This design was run with modified .lib files in place of the original ASAP7 PDK's. Gate delays, capacitances and power were changed (see the excerpt below), so these are not the results of the original ASAP7. The PDK's .lef, .gds and wire RC files are unchanged.

### config.mk
export PLATFORM = asap7
export DESIGN_NAME = cache_fill_ctrl
export DESIGN_NICKNAME = d
export VERILOG_FILES = /design/src/rtl/cache_pkg.sv /design/src/rtl/cache_word_counter.sv /design/src/rtl/cache_fill_ctrl.sv
export SDC_FILE = /design/constraint.sdc
export NUM_CORES = 1
export LEC_CHECK = 0
export BC_NLDM_LIB_FILES = /design/modified/asap7sc7p5t_AO_RVT_FF_nldm_211120.lib /design/modified/asap7sc7p5t_INVBUF_RVT_FF_nldm_220122.lib /design/modified/asap7sc7p5t_OA_RVT_FF_nldm_211120.lib /design/modified/asap7sc7p5t_SIMPLE_RVT_FF_nldm_211120.lib /design/modified/asap7sc7p5t_SEQ_RVT_FF_nldm_220123.lib
export BUFFER_PORTS_ARGS = -buffer_cell BUFx4_ASAP7_75t_R
export CAP_MARGIN = 30
export CORE_AREA = 1 1 7.1 7.9
export CORNER = BC
export DETAILED_ROUTE_END_ITERATION = 16
export DIE_AREA = 0 0 8.1 8.9
export GPL_TIMING_DRIVEN = 0
export PLACE_DENSITY = 0.83
export SETUP_SLACK_MARGIN = 50.0
export SLEW_MARGIN = 40
export SYNTH_ARGS = -nofsm -noshare
export SYNTH_HDL_FRONTEND = slang
export SYNTH_SLANG_ARGS = --single-unit
### constraint.sdc
# times in ps, capacitances in fF
create_clock -name clk -period 720 [get_ports clk]
set_input_delay 216 -clock clk [delete_from_list [all_inputs] [get_ports clk]]
set_output_delay 216 -clock clk [all_outputs]
set_load 3 [all_outputs]
### src/rtl/cache_pkg.sv
// +-----------------------------------------------------------------------+
// | cache_pkg: shared state encoding and default geometry for the fill    |
// | controller.                            Revision: 1.0                  |
// +-----------------------------------------------------------------------+
`default_nettype none

package cache_pkg;

  localparam int unsigned ADDR_W_DEF     = 16;
  localparam int unsigned WORDS_DEF      = 8;
  localparam int unsigned WORD_BYTES_DEF = 2;

  typedef enum logic [1:0] {
    ST_IDLE = 2'd0,
    ST_WB   = 2'd1,
    ST_FILL = 2'd2,
    ST_DONE = 2'd3
  } fill_state_e;

endpackage

`default_nettype wire

### src/rtl/cache_word_counter.sv
// +-----------------------------------------------------------------------+
// | cache_word_counter: word counter with synchronous clear (priority)    |
// | and count enable.                      Revision: 1.0                  |
// +-----------------------------------------------------------------------+
`default_nettype none

module cache_word_counter #(
  parameter int WIDTH = 4
) (
  input  logic             clk,
  input  logic             rst,
  input  logic             clear,
  input  logic             enable,
  output logic [WIDTH-1:0] count
);

  logic [WIDTH-1:0] count_q;
  logic [WIDTH-1:0] count_d;

  always_comb begin
    count_d = count_q;
    if (clear) begin
      count_d = '0;
    end else if (enable) begin
      count_d = count_q + WIDTH'(1);
    end
  end

  always_ff @(posedge clk or posedge rst) begin
    if (rst) begin
      count_q <= '0;
    end else begin
      count_q <= count_d;
    end
  end

  assign count = count_q;

endmodule

`default_nettype wire

### src/rtl/cache_fill_ctrl.sv
// +-----------------------------------------------------------------------+
// | cache_fill_ctrl: miss handling FSM -- optional dirty-victim write-back |
// | (CACHE_FILL_WB_EN), block fill, tag update.   Revision: 1.0           |
// +-----------------------------------------------------------------------+
`default_nettype none

module cache_fill_ctrl
  import cache_pkg::*;
#(
  parameter int ADDR_W     = ADDR_W_DEF,
  parameter int WORDS      = WORDS_DEF,
  parameter int WORD_BYTES = WORD_BYTES_DEF
) (
  input  logic              clk,
  input  logic              rst,
  input  logic              miss_detected,
  input  logic [ADDR_W-1:0] miss_address,
  input  logic              victim_dirty,
  input  logic [ADDR_W-1:0] victim_address,
  input  logic              memory_data_valid,
  output logic              fsm_busy,
  output logic              mem_rd_req,
  output logic              mem_wr_req,
  output logic [ADDR_W-1:0] main_memory_address,
  output logic [ADDR_W-1:0] memory_address,
  output logic              write_data_array,
  output logic              write_tag_array,
  output logic              fill_done
);

  localparam int OFF_W = $clog2(WORDS * WORD_BYTES);
  localparam int WB_SH = $clog2(WORD_BYTES);
  localparam int CNT_W = $clog2(WORDS) + 1;
  localparam logic [ADDR_W-1:0] BASE_MASK = ~((ADDR_W'(1) << OFF_W) - ADDR_W'(1));
  localparam logic [CNT_W-1:0]  WORDS_C   = CNT_W'(WORDS);
  localparam logic [CNT_W-1:0]  LAST_C    = CNT_W'(WORDS - 1);

  function automatic logic [ADDR_W-1:0] word_off(input logic [CNT_W-1:0] c);
    return ADDR_W'(c) << WB_SH;
  endfunction

  fill_state_e       state_q, state_d;
  logic [ADDR_W-1:0] miss_base_q, miss_base_d;
  logic [CNT_W-1:0]  iss_cnt, ret_cnt;
  logic              cnt_clr, iss_en, ret_en;
  logic              accept, iss_open, ret_open;
  logic              wb_go, wr_active;
  logic [ADDR_W-1:0] wr_addr;

  assign accept   = (state_q == ST_IDLE) && miss_detected;
  assign iss_open = iss_cnt < WORDS_C;
  assign ret_open = ret_cnt < WORDS_C;

`ifdef CACHE_FILL_WB_EN
  logic [ADDR_W-1:0] victim_base_q, victim_base_d;
  logic              victim_dirty_q, victim_dirty_d;

  always_comb begin
    victim_base_d  = victim_base_q;
    victim_dirty_d = victim_dirty_q;
    if (accept) begin
      victim_base_d  = victim_address & BASE_MASK;
      victim_dirty_d = victim_dirty;
    end
  end

  always_ff @(posedge clk or posedge rst) begin
    if (rst) begin
      victim_base_q  <= '0;
      victim_dirty_q <= 1'b0;
    end else begin
      victim_base_q  <= victim_base_d;
      victim_dirty_q <= victim_dirty_d;
    end
  end

  assign wb_go     = victim_dirty;
  assign wr_active = (state_q == ST_WB) && victim_dirty_q;
  assign wr_addr   = victim_base_q + word_off(iss_cnt);
`else
  logic unused_victim;
  assign unused_victim = ^{victim_dirty, victim_address};
  assign wb_go     = 1'b0;
  assign wr_active = 1'b0;
  assign wr_addr   = '0;
`endif

  always_comb begin
    state_d     = state_q;
    miss_base_d = miss_base_q;
    case (state_q)
      ST_IDLE: begin
        if (miss_detected) begin
          miss_base_d = miss_address & BASE_MASK;
          state_d     = wb_go ? ST_WB : ST_FILL;
        end
      end
      ST_WB: begin
        if (iss_cnt == LAST_C) state_d = ST_FILL;
      end
      ST_FILL: begin
        if (memory_data_valid && ret_open && (ret_cnt == LAST_C)) state_d = ST_DONE;
      end
      default: state_d = ST_IDLE;
    endcase
  end

  always_ff @(posedge clk or posedge rst) begin
    if (rst) begin
      state_q     <= ST_IDLE;
      miss_base_q <= '0;
    end else begin
      state_q     <= state_d;
      miss_base_q <= miss_base_d;
    end
  end

  // Counters are held clear in IDLE and re-cleared on the WB-to-FILL hand-off.
  assign cnt_clr = (state_q == ST_IDLE) || ((state_q == ST_WB) && (iss_cnt == LAST_C));
  assign iss_en  = ((state_q == ST_FILL) && iss_open) || (state_q == ST_WB);
  assign ret_en  = (state_q == ST_FILL) && memory_data_valid && ret_open;

  cache_word_counter #(.WIDTH(CNT_W)) u_iss_cnt (
    .clk    (clk),
    .rst    (rst),
    .clear  (cnt_clr),
    .enable (iss_en),
    .count  (iss_cnt)
  );

  cache_word_counter #(.WIDTH(CNT_W)) u_ret_cnt (
    .clk    (clk),
    .rst    (rst),
    .clear  (cnt_clr),
    .enable (ret_en),
    .count  (ret_cnt)
  );

  always_comb begin
    fsm_busy            = !rst && ((state_q != ST_IDLE) || miss_detected);
    mem_rd_req          = (state_q == ST_FILL) && iss_open;
    mem_wr_req          = wr_active;
    write_data_array    = ret_en;
    write_tag_array     = (state_q == ST_DONE);
    fill_done           = (state_q == ST_DONE);
    main_memory_address = '0;
    memory_address      = '0;
    if (mem_rd_req) begin
      main_memory_address = miss_base_q + word_off(iss_cnt);
    end else if (wr_active) begin
      main_memory_address = wr_addr;
    end
    if (ret_en) begin
      memory_address = miss_base_q + word_off(ret_cnt);
    end else if (wr_active) begin
      memory_address = miss_base_q + word_off(iss_cnt);
    end
  end

endmodule

`default_nettype wire

### asap7_excerpts/config.mk
# From asap7/config.mk (excerpt)
# A value set with ?= is a default, which the design's own settings replace.
export DONT_USE_CELLS          = *x1p*_ASAP7* *xp*_ASAP7*
export DONT_USE_CELLS          += SDF* ICG*
export IO_PLACER_H             ?= M4
export IO_PLACER_V             ?= M5
export MIN_ROUTING_LAYER       ?= M2
export MIN_CLK_ROUTING_LAYER   ?= M4
export MAX_ROUTING_LAYER       ?= M7
### asap7_excerpts/tech.lef
# From asap7/lef/asap7_tech_1x_201209.lef (excerpt)
LAYER M2
  TYPE ROUTING ;
  DIRECTION HORIZONTAL ;
  WIDTH 0.018 ;
  PITCH 0.045 0.036 ;
END M2
LAYER M3
  TYPE ROUTING ;
  DIRECTION VERTICAL ;
  PITCH 0.036 ;
  WIDTH 0.018 ;
END M3
LAYER M4
  TYPE ROUTING ;
  DIRECTION HORIZONTAL ;
  PITCH 0.048 ;
  WIDTH 0.024 ;
END M4
LAYER M5
  TYPE ROUTING ;
  DIRECTION VERTICAL ;
  PITCH 0.048 ;
  WIDTH 0.024 ;
END M5
LAYER M6
  TYPE ROUTING ;
  DIRECTION HORIZONTAL ;
  PITCH 0.064 ;
  WIDTH 0.032 ;
END M6
LAYER M7
  TYPE ROUTING ;
  DIRECTION VERTICAL ;
  PITCH 0.064 ;
  WIDTH 0.032 ;
  TYPE ROUTING ;
  DIRECTION VERTICAL ;
END M7
# From asap7/lef/asap7sc7p5t_28_R_1x_220121a.lef (excerpt)
SITE asap7sc7p5t
  CLASS CORE ;
  SIZE 0.054 BY 0.270 ;
END asap7sc7p5t
### asap7_excerpts/setRC.tcl
# From asap7/setRC.tcl (excerpt)
# kohm/um and fF/um, for estimates until the routed wires are extracted.
set_layer_rc -layer M2 -resistance 4.62311E-02 -capacitance 1.84542E-01
set_layer_rc -layer M3 -resistance 3.63251E-02 -capacitance 1.53955E-01
set_layer_rc -layer M4 -resistance 2.03083E-02 -capacitance 1.89434E-01
set_layer_rc -layer M5 -resistance 1.93005E-02 -capacitance 1.71593E-01
set_layer_rc -layer M6 -resistance 1.18619E-02 -capacitance 1.76146E-01
set_layer_rc -layer M7 -resistance 1.25311E-02 -capacitance 1.47030E-01
set_wire_rc -signal -resistance 3.23151E-02 -capacitance 1.73323E-01
set_wire_rc -clock -resistance 5.13971E-02 -capacitance 1.44549E-01
### asap7_excerpts/modified/cells.lib
/* modified .lib: these are not the original PDK's values */
/* An excerpt, not the whole library; the values are the modified ones that the flow read. Cells:
   for some kinds of gate, the type with the most instances after synthesis of the first run. Some
   cells of the worst setup path after synthesis of the first run are included. Some of that path's
   arcs have their delay table, with only the index points near the path's slews and loads. Where
   several tables fit an arc's edges, the slowest sets its delay; tables that set no delay on this
   path are left out. Further tables are examples, with their first few index points only. Units and
   nominal conditions, the same in each file, are given once. Other cells, attributes and tables are
   omitted. */
/* /design/modified/asap7sc7p5t_AO_RVT_FF_nldm_211120.lib (modified) */
library (asap7sc7p5t_AO_RVT_FF_nldm_211120) {
  delay_model : table_lookup;
  capacitive_load_unit (1,ff);
  leakage_power_unit : "1pW";
  time_unit : "1ps";
  voltage_unit : "1V";
  input_threshold_pct_fall : 50;
  input_threshold_pct_rise : 50;
  nom_voltage : 0.77;
  output_threshold_pct_fall : 50;
  output_threshold_pct_rise : 50;
  slew_lower_threshold_pct_fall : 10;
  slew_lower_threshold_pct_rise : 10;
  slew_upper_threshold_pct_fall : 90;
  slew_upper_threshold_pct_rise : 90;
  lu_table_template (delay_template_7x7_x1) {
    variable_1 : input_net_transition;
    variable_2 : total_output_net_capacitance;
  }
  cell (AO21x1_ASAP7_75t_R) {
    area : 0.08748;
    leakage_power () {
      value : 49.2091;
    }
    pin (Y) {
      direction : output;
      function : "(A1 * A2) + (B)";
      timing () {
        related_pin : "A1";
        timing_sense : positive_unate;
        timing_type : combinational;
        cell_rise (delay_template_7x7_x1) {
          index_1 ("5, 10, 20");
          index_2 ("0.72, 1.44");
          values ( \
            "20.5502, 24.3413", \
            "22.0134, 25.8107", \
            "24.4361, 28.3028" \
          );
        }
      }
    }
    pin (A1) {
      direction : input;
      capacitance : 0.607608;
      rise_capacitance : 0.607608;
      fall_capacitance : 0.599365;
    }
    pin (A2) {
      direction : input;
      capacitance : 0.62149;
      rise_capacitance : 0.62149;
      fall_capacitance : 0.621321;
    }
    pin (B) {
      direction : input;
      capacitance : 0.621774;
      rise_capacitance : 0.614282;
      fall_capacitance : 0.621774;
    }
  }
}
/* /design/modified/asap7sc7p5t_INVBUF_RVT_FF_nldm_220122.lib (modified) */
library (asap7sc7p5t_INVBUF_RVT_FF_nldm_211120) {
  lu_table_template (delay_template_7x7_x1) {
    variable_1 : input_net_transition;
    variable_2 : total_output_net_capacitance;
  }
  cell (BUFx2_ASAP7_75t_R) {
    area : 0.0729;
    leakage_power () {
      value : 52.1872;
    }
    pin (Y) {
      direction : output;
      function : "A";
      timing () {
        related_pin : "A";
        timing_sense : positive_unate;
        timing_type : combinational;
        cell_rise (delay_template_7x7_x1) {
          index_1 ("5, 10");
          index_2 ("1.44, 2.88, 5.76");
          values ( \
            "12.3197, 14.54, 18.477", \
            "13.8, 16.0146, 19.9541" \
          );
        }
      }
    }
    pin (A) {
      direction : input;
      capacitance : 0.54819;
      rise_capacitance : 0.54819;
      fall_capacitance : 0.547871;
    }
  }
  cell (INVx1_ASAP7_75t_R) {
    area : 0.04374;
    leakage_power () {
      value : 21.8529;
    }
    pin (Y) {
      direction : output;
      function : "!A";
      timing () {
        related_pin : "A";
        timing_sense : negative_unate;
        timing_type : combinational;
        cell_rise (delay_template_7x7_x1) {
          index_1 ("5, 10, 20");
          index_2 ("11.52, 23.04, 46.08");
          values ( \
            "57.4748, 109.115, 212.137", \
            "60.3108, 111.802, 214.976", \
            "66.197, 117.568, 220.687" \
          );
        }
      }
    }
    pin (A) {
      direction : input;
      capacitance : 0.587996;
      rise_capacitance : 0.587963;
      fall_capacitance : 0.587996;
    }
  }
}
/* /design/modified/asap7sc7p5t_OA_RVT_FF_nldm_211120.lib (modified) */
library (asap7sc7p5t_OA_RVT_FF_nldm_211120) {
  lu_table_template (delay_template_7x7_x1) {
    variable_1 : input_net_transition;
    variable_2 : total_output_net_capacitance;
  }
  power_lut_template (power_template_7x7_x1) {
    variable_1 : input_transition_time;
    variable_2 : total_output_net_capacitance;
  }
  cell (OA21x2_ASAP7_75t_R) {
    area : 0.10206;
    leakage_power () {
      value : 120.761;
    }
    pin (Y) {
      direction : output;
      function : "(A1 * B) + (A2 * B)";
      timing () {
        related_pin : "B";
        timing_sense : positive_unate;
        timing_type : combinational;
        when : "(A1 * !A2)";
        cell_rise (delay_template_7x7_x1) {
          index_1 ("160, 320");
          index_2 ("2.88, 5.76");
          values ( \
            "50.4894, 57.3941", \
            "60.5923, 68.0836" \
          );
        }
      }
      internal_power () {
        related_pin : "B";
        when : "(!A1 * A2)";
        rise_power (power_template_7x7_x1) {
          index_1 ("5, 10, 20");
          index_2 ("1.44, 2.88, 5.76");
          values ( \
            "0.181302, 0.189692, 0.199042", \
            "0.176375, 0.184209, 0.194055", \
            "0.172404, 0.17801, 0.181463" \
          );
        }
      }
    }
    pin (A1) {
      direction : input;
      capacitance : 0.704927;
      rise_capacitance : 0.695537;
      fall_capacitance : 0.704927;
    }
    pin (A2) {
      direction : input;
      capacitance : 0.739279;
      rise_capacitance : 0.739279;
      fall_capacitance : 0.7392;
    }
    pin (B) {
      direction : input;
      capacitance : 0.725406;
      rise_capacitance : 0.725406;
      fall_capacitance : 0.717347;
    }
  }
}
/* /design/modified/asap7sc7p5t_SIMPLE_RVT_FF_nldm_211120.lib (modified) */
library (asap7sc7p5t_SIMPLE_RVT_FF_nldm_250407) {
  lu_table_template (delay_template_7x7) {
    variable_1 : input_net_transition;
    variable_2 : total_output_net_capacitance;
  }
  power_lut_template (power_template_7x7) {
    variable_1 : input_transition_time;
    variable_2 : total_output_net_capacitance;
  }
  cell (AND2x2_ASAP7_75t_R) {
    area : 0.08748;
    cell_leakage_power : 58.4893;
    leakage_power () {
      value : 58.4893;
    }
    pin (Y) {
      direction : output;
      function : "(A * B)";
      timing () {
        related_pin : "A";
        timing_sense : positive_unate;
        timing_type : combinational;
        cell_rise (delay_template_7x7) {
          index_1 ("5, 10");
          index_2 ("1.44, 2.88");
          values ( \
            "23.3091, 27.3003", \
            "24.8649, 28.8523" \
          );
        }
      }
    }
    pin (A) {
      direction : input;
      capacitance : 0.667322;
      rise_capacitance : 0.667322;
      fall_capacitance : 0.653998;
    }
    pin (B) {
      direction : input;
      capacitance : 0.680873;
      rise_capacitance : 0.679844;
      fall_capacitance : 0.680873;
    }
  }
  cell (NAND2x1_ASAP7_75t_R) {
    area : 0.08748;
    cell_leakage_power : 56.2276;
    leakage_power () {
      value : 56.2276;
    }
    pin (Y) {
      direction : output;
      function : "(!A) + (!B)";
      timing () {
        related_pin : "A";
        timing_sense : negative_unate;
        timing_type : combinational;
        cell_rise (delay_template_7x7) {
          index_1 ("5, 10");
          index_2 ("0.72, 1.44, 2.88");
          values ( \
            "13.416, 16.88, 23.6133", \
            "16.2516, 19.7362, 26.5154" \
          );
        }
      }
    }
    pin (A) {
      direction : input;
      capacitance : 1.04661;
      rise_capacitance : 1.04661;
      fall_capacitance : 1.01395;
    }
    pin (B) {
      direction : input;
      capacitance : 1.04813;
      rise_capacitance : 1.04657;
      fall_capacitance : 1.04813;
    }
  }
  cell (NOR2x1_ASAP7_75t_R) {
    area : 0.08748;
    cell_leakage_power : 35.3221;
    leakage_power () {
      value : 35.3221;
    }
    pin (Y) {
      direction : output;
      function : "(!A * !B)";
      timing () {
        related_pin : "A";
        timing_sense : negative_unate;
        timing_type : combinational;
        cell_rise (delay_template_7x7) {
          index_1 ("5, 10, 20");
          index_2 ("0.72, 1.44");
          values ( \
            "6.6585, 8.51233", \
            "7.85451, 9.76751", \
            "9.39535, 11.6762" \
          );
        }
      }
      internal_power () {
        related_pin : "B";
        rise_power (power_template_7x7) {
          index_1 ("5, 10");
          index_2 ("0.72, 1.44, 2.88");
          values ( \
            "0.524499, 0.536621, 0.546369", \
            "0.511023, 0.521075, 0.534322" \
          );
        }
      }
    }
    pin (A) {
      direction : input;
      capacitance : 0.947813;
      rise_capacitance : 0.915893;
      fall_capacitance : 0.947813;
    }
    pin (B) {
      direction : input;
      capacitance : 0.960645;
      rise_capacitance : 0.960645;
      fall_capacitance : 0.95894;
    }
  }
  cell (OR3x1_ASAP7_75t_R) {
    area : 0.08748;
    cell_leakage_power : 63.3418;
    leakage_power () {
      value : 63.3418;
    }
    pin (Y) {
      direction : output;
      function : "(A) + (B) + (C)";
      timing () {
        related_pin : "A";
        timing_sense : positive_unate;
        timing_type : combinational;
        cell_rise (delay_template_7x7) {
          index_1 ("5, 10");
          index_2 ("0.72, 1.44");
          values ( \
            "11.1838, 13.514", \
            "12.7593, 15.0924" \
          );
        }
      }
    }
    pin (A) {
      direction : input;
      capacitance : 0.790971;
      rise_capacitance : 0.790971;
      fall_capacitance : 0.789485;
    }
    pin (B) {
      direction : input;
      capacitance : 0.741956;
      rise_capacitance : 0.727767;
      fall_capacitance : 0.741956;
    }
    pin (C) {
      direction : input;
      capacitance : 0.781984;
      rise_capacitance : 0.766127;
      fall_capacitance : 0.781984;
    }
  }
  cell (TIEHIx1_ASAP7_75t_R) {
    area : 0.04374;
    cell_leakage_power : 0.614041;
    leakage_power () {
      value : 0.614041;
    }
    pin (H) {
      direction : output;
      function : "1";
    }
  }
  cell (XNOR2x2_ASAP7_75t_R) {
    area : 0.16038;
    cell_leakage_power : 87.9881;
    leakage_power () {
      value : 87.9881;
    }
    pin (Y) {
      direction : output;
      function : "(A * B) + (!A * !B)";
      timing () {
        related_pin : "A";
        timing_sense : non_unate;
        timing_type : combinational;
        cell_rise (delay_template_7x7) {
          index_1 ("5, 10, 20");
          index_2 ("1.44, 2.88, 5.76");
          values ( \
            "24.0529, 26.6831, 31.4053", \
            "25.3932, 28.0297, 32.747", \
            "27.739, 30.372, 35.1016" \
          );
        }
      }
    }
    pin (A) {
      direction : input;
      capacitance : 1.33116;
      rise_capacitance : 1.32327;
      fall_capacitance : 1.33116;
    }
    pin (B) {
      direction : input;
      capacitance : 1.24764;
      rise_capacitance : 1.24764;
      fall_capacitance : 1.12941;
    }
  }
}
/* /design/modified/asap7sc7p5t_SEQ_RVT_FF_nldm_220123.lib (modified) */
library (asap7sc7p5t_SEQ_RVT_FF_nldm_220123) {
  lu_table_template (delay_template_7x7) {
    variable_1 : input_net_transition;
    variable_2 : total_output_net_capacitance;
  }
  power_lut_template (passive_power_template_7x1) {
    variable_1 : input_transition_time;
  }
  cell (DFFASRHQNx1_ASAP7_75t_R) {
    area : 0.37908;
    leakage_power () {
      value : 167.79;
    }
    pin (QN) {
      direction : output;
      function : "IQN";
      timing () {
        related_pin : "CLK";
        timing_sense : non_unate;
        timing_type : rising_edge;
        cell_rise (delay_template_7x7) {
          index_1 ("5, 10");
          index_2 ("0.72, 1.44, 2.88");
          values ( \
            "51.7215, 56.6661, 64.8276", \
            "53.8426, 58.8014, 66.9668" \
          );
        }
      }
    }
    pin (CLK) {
      direction : input;
      capacitance : 0.654098;
      rise_capacitance : 0.654098;
      fall_capacitance : 0.653845;
      internal_power () {
        when : "(!D * !RESETN * !SETN * !QN)";
        rise_power (passive_power_template_7x1) {
          index_1 ("5, 10");
          values ( \
            "0.32112, 0.316474" \
          );
        }
      }
    }
    pin (D) {
      direction : input;
      capacitance : 0.810458;
      rise_capacitance : 0.810458;
      fall_capacitance : 0.806664;
    }
    pin (RESETN) {
      direction : input;
      capacitance : 1.04378;
      rise_capacitance : 1.04378;
      fall_capacitance : 1.04039;
    }
    pin (SETN) {
      direction : input;
      capacitance : 1.5138;
      rise_capacitance : 1.51074;
      fall_capacitance : 1.5138;
    }
    ff (IQN,IQNN) {
      clear : "!SETN";
      clocked_on : "CLK";
      next_state : "!D";
      preset : "!RESETN";
    }
  }
}
(results with the modified .lib)
# Use of the excerpt's cells after synthesis of the first run
[synth_cells_by_type]
columns = ["cell_type", "count", "area_um2"]
rows = [
  ["NOR2x1", 29, 2.537],
  ["DFFASRHQNx1", 22, 8.340],
  ["NAND2x1", 15, 1.312],
  ["OA21x2", 14, 1.429],
  ["INVx1", 13, 0.569],
  ["BUFx2", 11, 0.802],
  ["AO21x1", 5, 0.437],
  ["OR3x1", 5, 0.437],
  ["XNOR2x2", 1, 0.160],
  ["AND2x2", 1, 0.087],
  ["TIEHIx1", 1, 0.044],
  ["other types (17)", 29, 3.528],
  ["total", 146, 19.683],
]

# Worst setup path after synthesis of the first run, arc by arc
# No wires, ideal clock.
[synth_launch]
path_kind = "input to output"
port_arrival_ps = 216.0
[synth_arcs]
columns = ["cell_type", "arc", "edges", "input_transition_ps", "fanout", "load_cap_fF", "cell_delay_ps"]
rows = [
  ["INVx1", "A -> Y", "fall -> rise", 0.0, 23, 23.69, 109.3],
  ["OA21x2", "B -> Y", "rise -> rise", 242.0, 1, 3.00, 56.0],
]
[synth_path_end]
t_arrival_ps = 381.3
required_ps = 504.0
slack_ps = 122.7

(results with the modified .lib)
==> results.cfg, run 1 <==
[status]
status = finished clean

[timing]
setup-violations-final = 0
max_freq_ghz = 1.72
finalSetupTns_ps = 0
post-route-period-util = 0.807
worst_slack_ps = 139
rsz0062_at_grt = false
skew_ps = 3.14
final-hold-violation-count = 0
drv_slew = 0
slew_headroom = 0.523
tightestPinTransition_ps = 152
period_minus_slack_ps = 581

[synthesis]
async_reset_ff_frac = 1.00
synth_seq_cells = 22
syn_avg_cell_area_um2 = 0.135
synthFlopType = DFFASRHQNx1
synth_cell_type_count = 28
synth_cells = 146
yosysSeqAreaShare = 0.424
synth_area_um2 = 19.7
ys_warn_count = 1

[pwr]
p_leak_nw = 10.7
total_power_uw = 387
irDropWorstVdd_mv = 2.47
power.density_nw_per_um2 = 14000

[drt]
drt_iter0_markers = 19
avgRoutedWirePerCell_um = 1.48
dr_wl_m4_um = 51
wl_m2_um = 134
wl_m3_um = 196
drt_wl_total_um = 403
avgViaCountPerCell = 5.67
detail-route-antenna-nets = 0
drc = 0
route.vias.total = 1549
first_pass_iters = 2

[floorplan]
start_util = 0.482
io_pins = 75
die_h_um = 8.90
dieArea_um2 = 72.1
rows = 25
coreArea_um2 = 40.8
die_x_um = 8.10

[worst_setup_path]
max_stage_delay_ps = 39
worst_ep_arrival_time_ps = 365
slowest_stage = OR4x1
path_cells = BUFx4, INVx1, OR4x1, BUFx3, BUFx2, NOR2x1, BUFx4
crit_required_ps = 504
path_class = input port to output port
path_buf_inv = 5
critPathMaxFanout = 10
endpoint_kind = output port
path_delay_family = buffers and inverters
startpoint_type = input port
path_common_cell = BUFx4
reg2reg_depth = 7
reg2reg_to = miss_base_q[9]
cp.depth = 7
timing.rr.start = state_q[0]
crit_path_start = memory_data_valid
crit_end = memory_address[9]
r2r_slack_ps = 473

[clock_network]
cts_tree = done
cts_resized = 0
clkLatencyLatePin_ps = 36
ctsHoldBuffers = 0
cts_max_level = 1
root_buffer = BUFx2
cts_made_buffers = 3
post-cts-setup-buffer-count = 0
clk_pin_slew_worst_paths_ps = 32
cts.sinks = 22
cts_buffer_depth = 2

[place]
detailedPlace.worstSlack_ps = 140
io_buffers = 50
gp_congestion = 0.512
hpwl_um = 322

[layout]
area_delta_synth_final_pct = 40.8
antenna-diode-count = 0
fillers = 249
layout_commonest_cell = BUFx4
nNetsFinal = 261
layout-drive-gt1-share = 0.422
mostFrequentLayoutCells = BUFx4 (50), NOR2x1 (29), DFFASRHQNx1 (22), TIEHIx1 (22), NAND2x1 (15)

[hold_path]
hold_path_class = register to register

[grt]
overflow = 0
grt_start_max_net_pins = 24
grtUsageTotal = 0.0727
first_global_vias = 1478
grt_pass1_wl_um = 669

[job]
drv_cap = 0
[registers in the layout, summed over array words and instances (netlist names)]
name             count
u_ret_cnt.count      4
u_iss_cnt.count      4
miss_base_q         12
state_q              2
[how the worst min path moves through the flow]
| stage | start | to | slack, ps | cells past startpoint |
|---|---|---|---|---|
| floorplan | u_ret_cnt.count[3] | u_ret_cnt.count[3] | 56 | 1 |
| global placement | u_ret_cnt.count[3] | u_ret_cnt.count[3] | 58 | 1 |
| detailed placement | u_ret_cnt.count[3] | u_ret_cnt.count[3] | 59 | 1 |
| CTS | u_ret_cnt.count[3] | u_ret_cnt.count[3] | 58 | 1 |
| global route | u_ret_cnt.count[3] | u_ret_cnt.count[3] | 60 | 1 |
| finish | u_ret_cnt.count[3] | u_ret_cnt.count[3] | 58 | 1 |
[worst register-to-register path, stage delays in order, from the launching register on]
cell and delay (ps):
DFFASRHQNx1 65, BUFx6f 18, NAND2x1 20, OR2x2 26, BUFx2 20, BUFx2 29, NAND2x1 22, OA21x2 30
[metrics by stage]
| stage | cells | util | cell area [um2] | hold slack (ps) |
|---|---|---|---|---|
| finish | 273 | 0.679 | 27.7 | 57.9 |
| global route | 273 | 0.679 | 27.7 | 60.2 |
| CTS | 273 | 0.679 | 27.7 | 58.1 |
| detailed placement | 269 | 0.668 | 27.3 | 59.0 |
| global placement | 269 | 0.668 | 27.3 | 58.1 |
| floorplan | 169 | - | 20.7 | 56.4 |
[cell usage after synthesis (2+ instances only)]
| cell | number | area share |
|---|---|---|
| AO21x1 | 5 | 0.022 |
| NOR2x1 | 29 | 0.13 |
| OR4x1 | 2 | 0.010 |
| OA211x2 | 2 | 0.012 |
| DFFASRHQNx1 | 22 | 0.42 |
| BUFx2 | 11 | 0.041 |
| OAI21x1 | 4 | 0.024 |
| OR3x1 | 5 | 0.022 |
| BUFx6f | 2 | 0.015 |
| OR5x1 | 2 | 0.012 |
| NAND2x1 | 15 | 0.067 |
| INVx1 | 13 | 0.029 |
| AOI21x1 | 4 | 0.024 |
| OR2x2 | 2 | 0.0089 |
| BUFx3 | 2 | 0.0089 |
| OA21x2 | 14 | 0.073 |
[area by class of cell]
cell class,count,area (um2),share of cell area
Multi-Input combinational cell,93,9.30,0.336
Sequential cell,22,8.34,0.301
Timing Repair Buffer,50,5.10,0.184
Tap cell,50,1.46,0.0526
Buffer,16,1.39,0.0500
Tie cell,25,1.09,0.0395
Inverter,13,0.583,0.0210
Clock buffer,4,0.452,0.0163
[cell families after synthesis]
group / synth area share
other: 0.00444
AOI/OAI and AO/OA: 0.184
DFF: 0.424
and+or+nand+nor: 0.273
buffers and inverters: 0.0993
xor gates and xnor gates: 0.0163
[power by group]
group          switching, mW  total [mW]  internal (mW)
Sequential            0.0276       0.102         0.0748
Clock                 0.0171      0.0303         0.0132
Combinational          0.136       0.255          0.119
[routing by layer]
layer / part of all wire / global-route usage / up-vias
M7: 0 / 0 / -
M6: 0 / 0 / 0
M5: 0.050 / 0.0281 / 0
M4: 0.13 / 0.0365 / 29
M3: 0.49 / 0.148 / 114
M2: 0.33 / 0.143 / 812
M1: - / - / 594
No activity file was read; power rests on OpenSTA's default activity.
==> inputs of run 2 (changes only) <==
--- a/config.mk
+++ b/config.mk
@@ -8,12 +8,12 @@
 export BC_NLDM_LIB_FILES = /design/modified/asap7sc7p5t_AO_RVT_FF_nldm_211120.lib /design/modified/asap7sc7p5t_INVBUF_RVT_FF_nldm_220122.lib /design/modified/asap7sc7p5t_OA_RVT_FF_nldm_211120.lib /design/modified/asap7sc7p5t_SIMPLE_RVT_FF_nldm_211120.lib /design/modified/asap7sc7p5t_SEQ_RVT_FF_nldm_220123.lib
 export BUFFER_PORTS_ARGS = -buffer_cell BUFx4_ASAP7_75t_R
 export CAP_MARGIN = 30
-export CORE_AREA = 1 1 7.1 7.9
+export CORE_AREA = 1 1 7.6 8.4
 export CORNER = BC
 export DETAILED_ROUTE_END_ITERATION = 16
-export DIE_AREA = 0 0 8.1 8.9
+export DIE_AREA = 0 0 8.6 9.4
 export GPL_TIMING_DRIVEN = 0
-export PLACE_DENSITY = 0.83
+export PLACE_DENSITY = 0.76
 export SETUP_SLACK_MARGIN = 50.0
 export SLEW_MARGIN = 40
 export SYNTH_ARGS = -nofsm -noshare
==> constraint.sdc (replaced) <==
# times in ps, capacitances in fF
create_clock -name clk -period 475 [get_ports clk]
set_input_delay 142.5 -clock clk [delete_from_list [all_inputs] [get_ports clk]]
set_output_delay 142.5 -clock clk [all_outputs]
set_load 3 [all_outputs]
(results with the modified .lib)
==> run 2 against run 1 <==
Net effect:
- final area grew 2.9%
- register-to-register slack got worse by 240 ps
- sequential power increased by 49%
- global-route usage is 0.93 points lower
- clock-buffer cell count did not move
- clock skew increased by 0.13 ps
- clock power is 53% higher
- via count is essentially flat
- power is 55% higher
==> results.cfg, run 2 (same netlist as run 1, synthesis figures left out) <==
[drt]
wl_m3_um = 196
route.vias.total = 1550
avgViaCountPerCell = 5.46
wl_m2_um = 148
avgRoutedWirePerCell_um = 1.41
drt_wl_total_um = 401
drt_iter0_markers = 7
first_pass_iters = 3
drc = 0
detail-route-antenna-nets = 0
dr_wl_m4_um = 28

[worst_setup_path]
timing.rr.start = u_iss_cnt.count[2]
worst_ep_arrival_time_ps = 278
path_class = input port to output port
max_stage_delay_ps = 36
path_cells = BUFx4, INVx1, OR4x1, BUFx6f, BUFx3, NOR2x1, BUFx4
critPathMaxFanout = 10
endpoint_kind = output port
startpoint_type = input port
reg2reg_to = u_ret_cnt.count[1]
crit_required_ps = 333
slowest_stage = OR4x1
path_common_cell = BUFx4
r2r_slack_ps = 231
reg2reg_depth = 4

[clock_network]
clkLatencyLatePin_ps = 36
cts_buffer_depth = 2
cts_max_level = 1
cts_tree = done
cts.sinks = 22
clk_pin_slew_worst_paths_ps = 33
cts_made_buffers = 3
root_buffer = BUFx2

[timing]
setup-violations-final = 0
post-route-period-util = 0.884
finalSetupTns_ps = 0
whs_ps = 57.4
final-hold-violation-count = 0
period_minus_slack_ps = 420
skew_ps = 3.27
slew_headroom = 0.673
rsz0062_at_grt = false
tightestPinTransition_ps = 105
max_freq_ghz = 2.38
drv_slew = 0

[pwr]
p_leak_nw = 11.1
power.switching_uw = 276
sequentialPowerShare = 0.252
p_int_uw = 325
irDropWorstVdd_mv = 2.83
pwr-share-clk = 0.077
sw_frac_of_total = 0.459
comb_power_share = 0.671
power.density_nw_per_um2 = 21100
total_power_uw = 602

[grt]
grt_start_max_net_pins = 24
first_global_vias = 1463
overflow = 0
grt_pass1_wl_um = 666
grtUsageTotal = 0.0634

[floorplan]
start_util = 0.413
rows = 27
io_pins = 75
coreArea_um2 = 47.6
die_x_um = 8.60
die_h_um = 9.40
dieArea_um2 = 80.8

[layout]
regArea_um2 = 8.34
max_flop_register = miss_base_q
layout_commonest_cell = BUFx4
area_delta_synth_final_pct = 45.0
mostFrequentLayoutCells = BUFx4 (50), NOR2x1 (29), DFFASRHQNx1 (22), TIEHIx1 (22), NAND2x1 (15)
post-route-util = 0.599
fillers = 286
finalInstanceArea_um2 = 28.5
largest_reg_flops = 12
antenna-diode-count = 0
multi_input_area_um2 = 9.30
nNetsFinal = 268
layout-drive-gt1-share = 0.439

[status]
status = finished clean

[job]
drv_cap = 0

[hold_path]
holdPathEnd = u_ret_cnt.count[3]
hold_depth = 1
hold_path_class = register to register
hp-start = u_ret_cnt.count[3]

[place]
dpl_cell_area_um2 = 27.4
hpwl_um = 310
io_buffers = 50
gp_congestion = 0.520
## run 2: cell count changes in the layout (fill, tap and decap cells not counted)
cell    previous run  this run
BUFx2             14        13
BUFx3              2         9
BUFx6f             2         3
INVx2              1         0
INVx3              0         1
## run 2: power groups by stage
stage / sequential (mW) / clock (mW) / combinational [mW]
6_report: 0.152 / 0.0464 / 0.404
5_1_grt: 0.154 / 0.0484 / 0.422
4_1_cts: 0.154 / 0.0469 / 0.391
3_5_place_dp: 0.156 / 0 / 0.387
3_3_place_gp: 0.156 / 0 / 0.386
2_1_floorplan: 0.152 / 0 / 0.264
## run 2: layout make-up
| type | instances | area share |
|---|---|---|
| tie | 25 | 0.0383 |
| tap | 54 | 0.0552 |
| sequential | 22 | 0.292 |
| timing repair buffer | 57 | 0.200 |
| inverter | 13 | 0.0210 |
| clock buffer | 4 | 0.0158 |
| multi-input combinational | 93 | 0.326 |
| buffer | 16 | 0.0511 |
## run 2: worst max-delay path by stage
stage                                   from                      end  slack [ps]  cells after the start
after global placement     memory_data_valid        memory_address[8]          41                      7
after CTS                     miss_base_q[5]  main_memory_address[15]          50                      5
final                      memory_data_valid        memory_address[7]          55                      7
after global routing      u_iss_cnt.count[3]  main_memory_address[15]          50                      6
after floorplan            memory_data_valid       memory_address[10]          79                      5
after detailed placement                 rst                 fsm_busy          41                      4
## run 2: worst max-delay path: cells and delay by family
| kind | cells | cell delay (ps) |
|---|---|---|
| buffers and inverters | 5 | 85 |
| and+or+nand+nor | 2 | 46 |
## run 2: per-layer routing
layer | part of all wire | vias to the layer above | track usage
M4 | 0.070 | 35 | 0.0245
M2 | 0.37 | 822 | 0.128
M5 | 0.070 | 0 | 0.0301
M1 | - | 608 | -
M7 | 0 | - | 0
M6 | 0 | 0 | 0
M3 | 0.49 | 85 | 0.127
## run 2: what timing repair did
action,CTS,global route
hold buffers,0,0
cloned,0,0
pin swaps,0,2
setup endpoints to repair,11,10
setup buffers,0,7
hold endpoints to repair,0,0
resized for setup,3,0
## run 2: per-stage QoR
step | setup slack, ps | instances
4_1_cts | 50.1 | 277
3_3_place_gp | 40.9 | 273
6_report | 55.0 | 284
3_5_place_dp | 40.8 | 273
5_1_grt | 50.5 | 284
2_1_floorplan | 79.0 | 169
==> inputs of run 3 (changes only) <==
--- a/config.mk
+++ b/config.mk
@@ -8,12 +8,12 @@
 export BC_NLDM_LIB_FILES = /design/modified/asap7sc7p5t_AO_RVT_FF_nldm_211120.lib /design/modified/asap7sc7p5t_INVBUF_RVT_FF_nldm_220122.lib /design/modified/asap7sc7p5t_OA_RVT_FF_nldm_211120.lib /design/modified/asap7sc7p5t_SIMPLE_RVT_FF_nldm_211120.lib /design/modified/asap7sc7p5t_SEQ_RVT_FF_nldm_220123.lib
 export BUFFER_PORTS_ARGS = -buffer_cell BUFx4_ASAP7_75t_R
 export CAP_MARGIN = 30
-export CORE_AREA = 1 1 7.6 8.4
+export CORE_AREA = 1 1 7.3 8.1
 export CORNER = BC
 export DETAILED_ROUTE_END_ITERATION = 16
-export DIE_AREA = 0 0 8.6 9.4
+export DIE_AREA = 0 0 8.3 9.1
 export GPL_TIMING_DRIVEN = 0
-export PLACE_DENSITY = 0.76
+export PLACE_DENSITY = 0.79
 export SETUP_SLACK_MARGIN = 50.0
 export SLEW_MARGIN = 40
 export SYNTH_ARGS = -nofsm -noshare
==> constraint.sdc (replaced) <==
# times in ps, capacitances in fF
create_clock -name clk -period 410 [get_ports clk]
set_input_delay 123 -clock clk [delete_from_list [all_inputs] [get_ports clk]]
set_output_delay 123 -clock clk [all_outputs]
set_load 3 [all_outputs]
(results with the modified .lib)
==> run 3 against run 2 <==
Net effect:
- clock power rose by 16%
- global-route usage rose by 1.0 points
- non-clock buffer count rose by 8
- setup slack worse by 23 ps
- clock-buffer cell count unchanged
- register-to-register slack lost 70 ps
- combinational power is 27% higher
- sequential share of layout area is 1.4 points lower
- wire length up 6.5%
- critical endpoint is now main_memory_address[13]
- highest routed layer unchanged
==> results.cfg, run 3 (same netlist as run 1, synthesis figures left out) <==
[clock_network]
ctsHoldBuffers = 0
cts_max_level = 1
cts_tree = done
clk_pin_slew_worst_paths_ps = 34
cts_made_buffers = 3
root_buffer = BUFx2
cts_buffer_depth = 2
cts.sinks = 22
clkLatencyLatePin_ps = 37

[layout]
nNetsFinal = 276
layout-drive-gt1-share = 0.483
finalInstanceArea_um2 = 30.0
antenna-diode-count = 0
max_flop_register = miss_base_q
layout_commonest_cell = BUFx4
area_delta_synth_final_pct = 52.3
mostFrequentLayoutCells = BUFx4 (36), NOR2x1 (27), DFFASRHQNx1 (22), TIEHIx1 (22)
largest_reg_flops = 12

[timing]
period_minus_slack_ps = 378
slew_headroom = 0.786
finalSetupTns_ps = 0
post-route-period-util = 0.923
rsz0062_at_grt = true
setup-violations-final = 0
max_freq_ghz = 2.64
final-hold-violation-count = 0
drv_slew = 0
skew_ps = 4.22
tightestPinTransition_ps = 68.5

[grt]
first_global_vias = 1568
grt_pass1_wl_um = 695
overflow = 0
grt_start_max_net_pins = 24
grtUsageTotal = 0.0734

[worst_setup_path]
crit_path_start = u_iss_cnt.count[3]
max_stage_delay_ps = 66
path_cells = BUFx6f, OR4x1, OR5x1, BUFx3, OR3x1, AOI21x1, BUFx5
timing.rr.start = u_iss_cnt.count[2]
reg2reg_to = u_ret_cnt.count[1]
worst_ep_arrival_time_ps = 255
critPathMaxFanout = 2
startpoint_type = register
r2r_slack_ps = 161
crit_end = main_memory_address[13]
slowest_stage = DFFASRHQNx1
endpoint_kind = output port
reg2reg_depth = 4
crit_required_ps = 287
path_class = register to output port

[drt]
first_pass_iters = 2
route.vias.total = 1562
drt_iter0_markers = 15
drc = 0
drt_wl_total_um = 427
avgViaCountPerCell = 5.39
detail-route-antenna-nets = 0
avgRoutedWirePerCell_um = 1.47

[place]
dpl_cell_area_um2 = 27.3
io_buffers = 50
hpwl_um = 314
gp_congestion = 0.527

[floorplan]
start_util = 0.448
coreArea_um2 = 44.0
die_h_um = 9.10
rows = 26
die_x_um = 8.30
dieArea_um2 = 75.5
io_pins = 75

[job]
drv_cap = 0

[pwr]
irDropWorstVdd_mv = 5.18
power.density_nw_per_um2 = 24800
total_power_uw = 743
p_leak_nw = 12.2

[status]
status = finished clean

[hold_path]
hold_path_class = register to register
[run 3: cell count changes in the layout (fill, tap and decap cells not counted), sizes merged]
cell / before / now
BUF: 77 / 85
[run 3: metrics by stage]
step | setup WS, ps | hold WS [ps] | instances | util
3_5_place_dp | 15.6 | 58.7 | 271 | 0.621
4_1_cts | 31.8 | 57.8 | 287 | 0.669
5_1_grt | 25.9 | 59.7 | 290 | 0.682
6_report | 31.7 | 57.7 | 290 | 0.682
2_1_floorplan | 53.0 | 56.4 | 169 | -
3_3_place_gp | 14.9 | 58.1 | 271 | 0.621
[run 3: worst max-delay path: cells and delay by family, from the launching register on]
kind | cells | cell delay (ps)
buffers and inverters | 3 | 52
and+or+nand+nor | 3 | 85
DFF | 1 | 66
AOI/OAI and AO/OA | 1 | 16
[run 3: layer usage]
layer  part of all wire  wire [um]  GRT usage  up-vias
M7                    0          0          0        -
M2                 0.34        144      0.148      812
M3                 0.49        209      0.146       94
M6                    0          0          0        0
M1                    -          -          -      624
M5                0.059         25     0.0268        0
M4                 0.11         47     0.0394       32
[run 3: power breakdown]
part | switching (mW) | internal, mW
clock network | 0.0305 | 0.0232
registers | 0.0439 | 0.130
logic | 0.261 | 0.254
total | 0.335 | 0.407
[run 3: how the worst min path moves through the flow]
stage	from	to	slack, ps	depth (start not counted)
CTS	u_ret_cnt.count[3]	u_ret_cnt.count[3]	58	1
finish	u_ret_cnt.count[3]	u_ret_cnt.count[3]	58	1
global route	u_ret_cnt.count[3]	u_ret_cnt.count[3]	60	1
global placement	u_ret_cnt.count[3]	u_ret_cnt.count[3]	58	1
floorplan	u_ret_cnt.count[3]	u_ret_cnt.count[3]	56	1
detailed placement	u_ret_cnt.count[3]	u_ret_cnt.count[3]	59	1
[run 3: timing repair]
action                     CTS  global route
setup buffers               12             2
gates resized for setup     28            11
gates cloned                 0             1
hold endpoints to repair     0             0
pin swaps                    5             2
setup endpoints to repair   29            30
[run 3: area by class of cell]
type,instances,area [um2]
multi-input combinational,93,9.42
timing repair buffer,65,6.68
inverter,13,0.700
clock buffer,4,0.452
buffer,16,1.78
fill,254,14.0
sequential,22,8.34
tie,25,1.09
tap,52,1.52
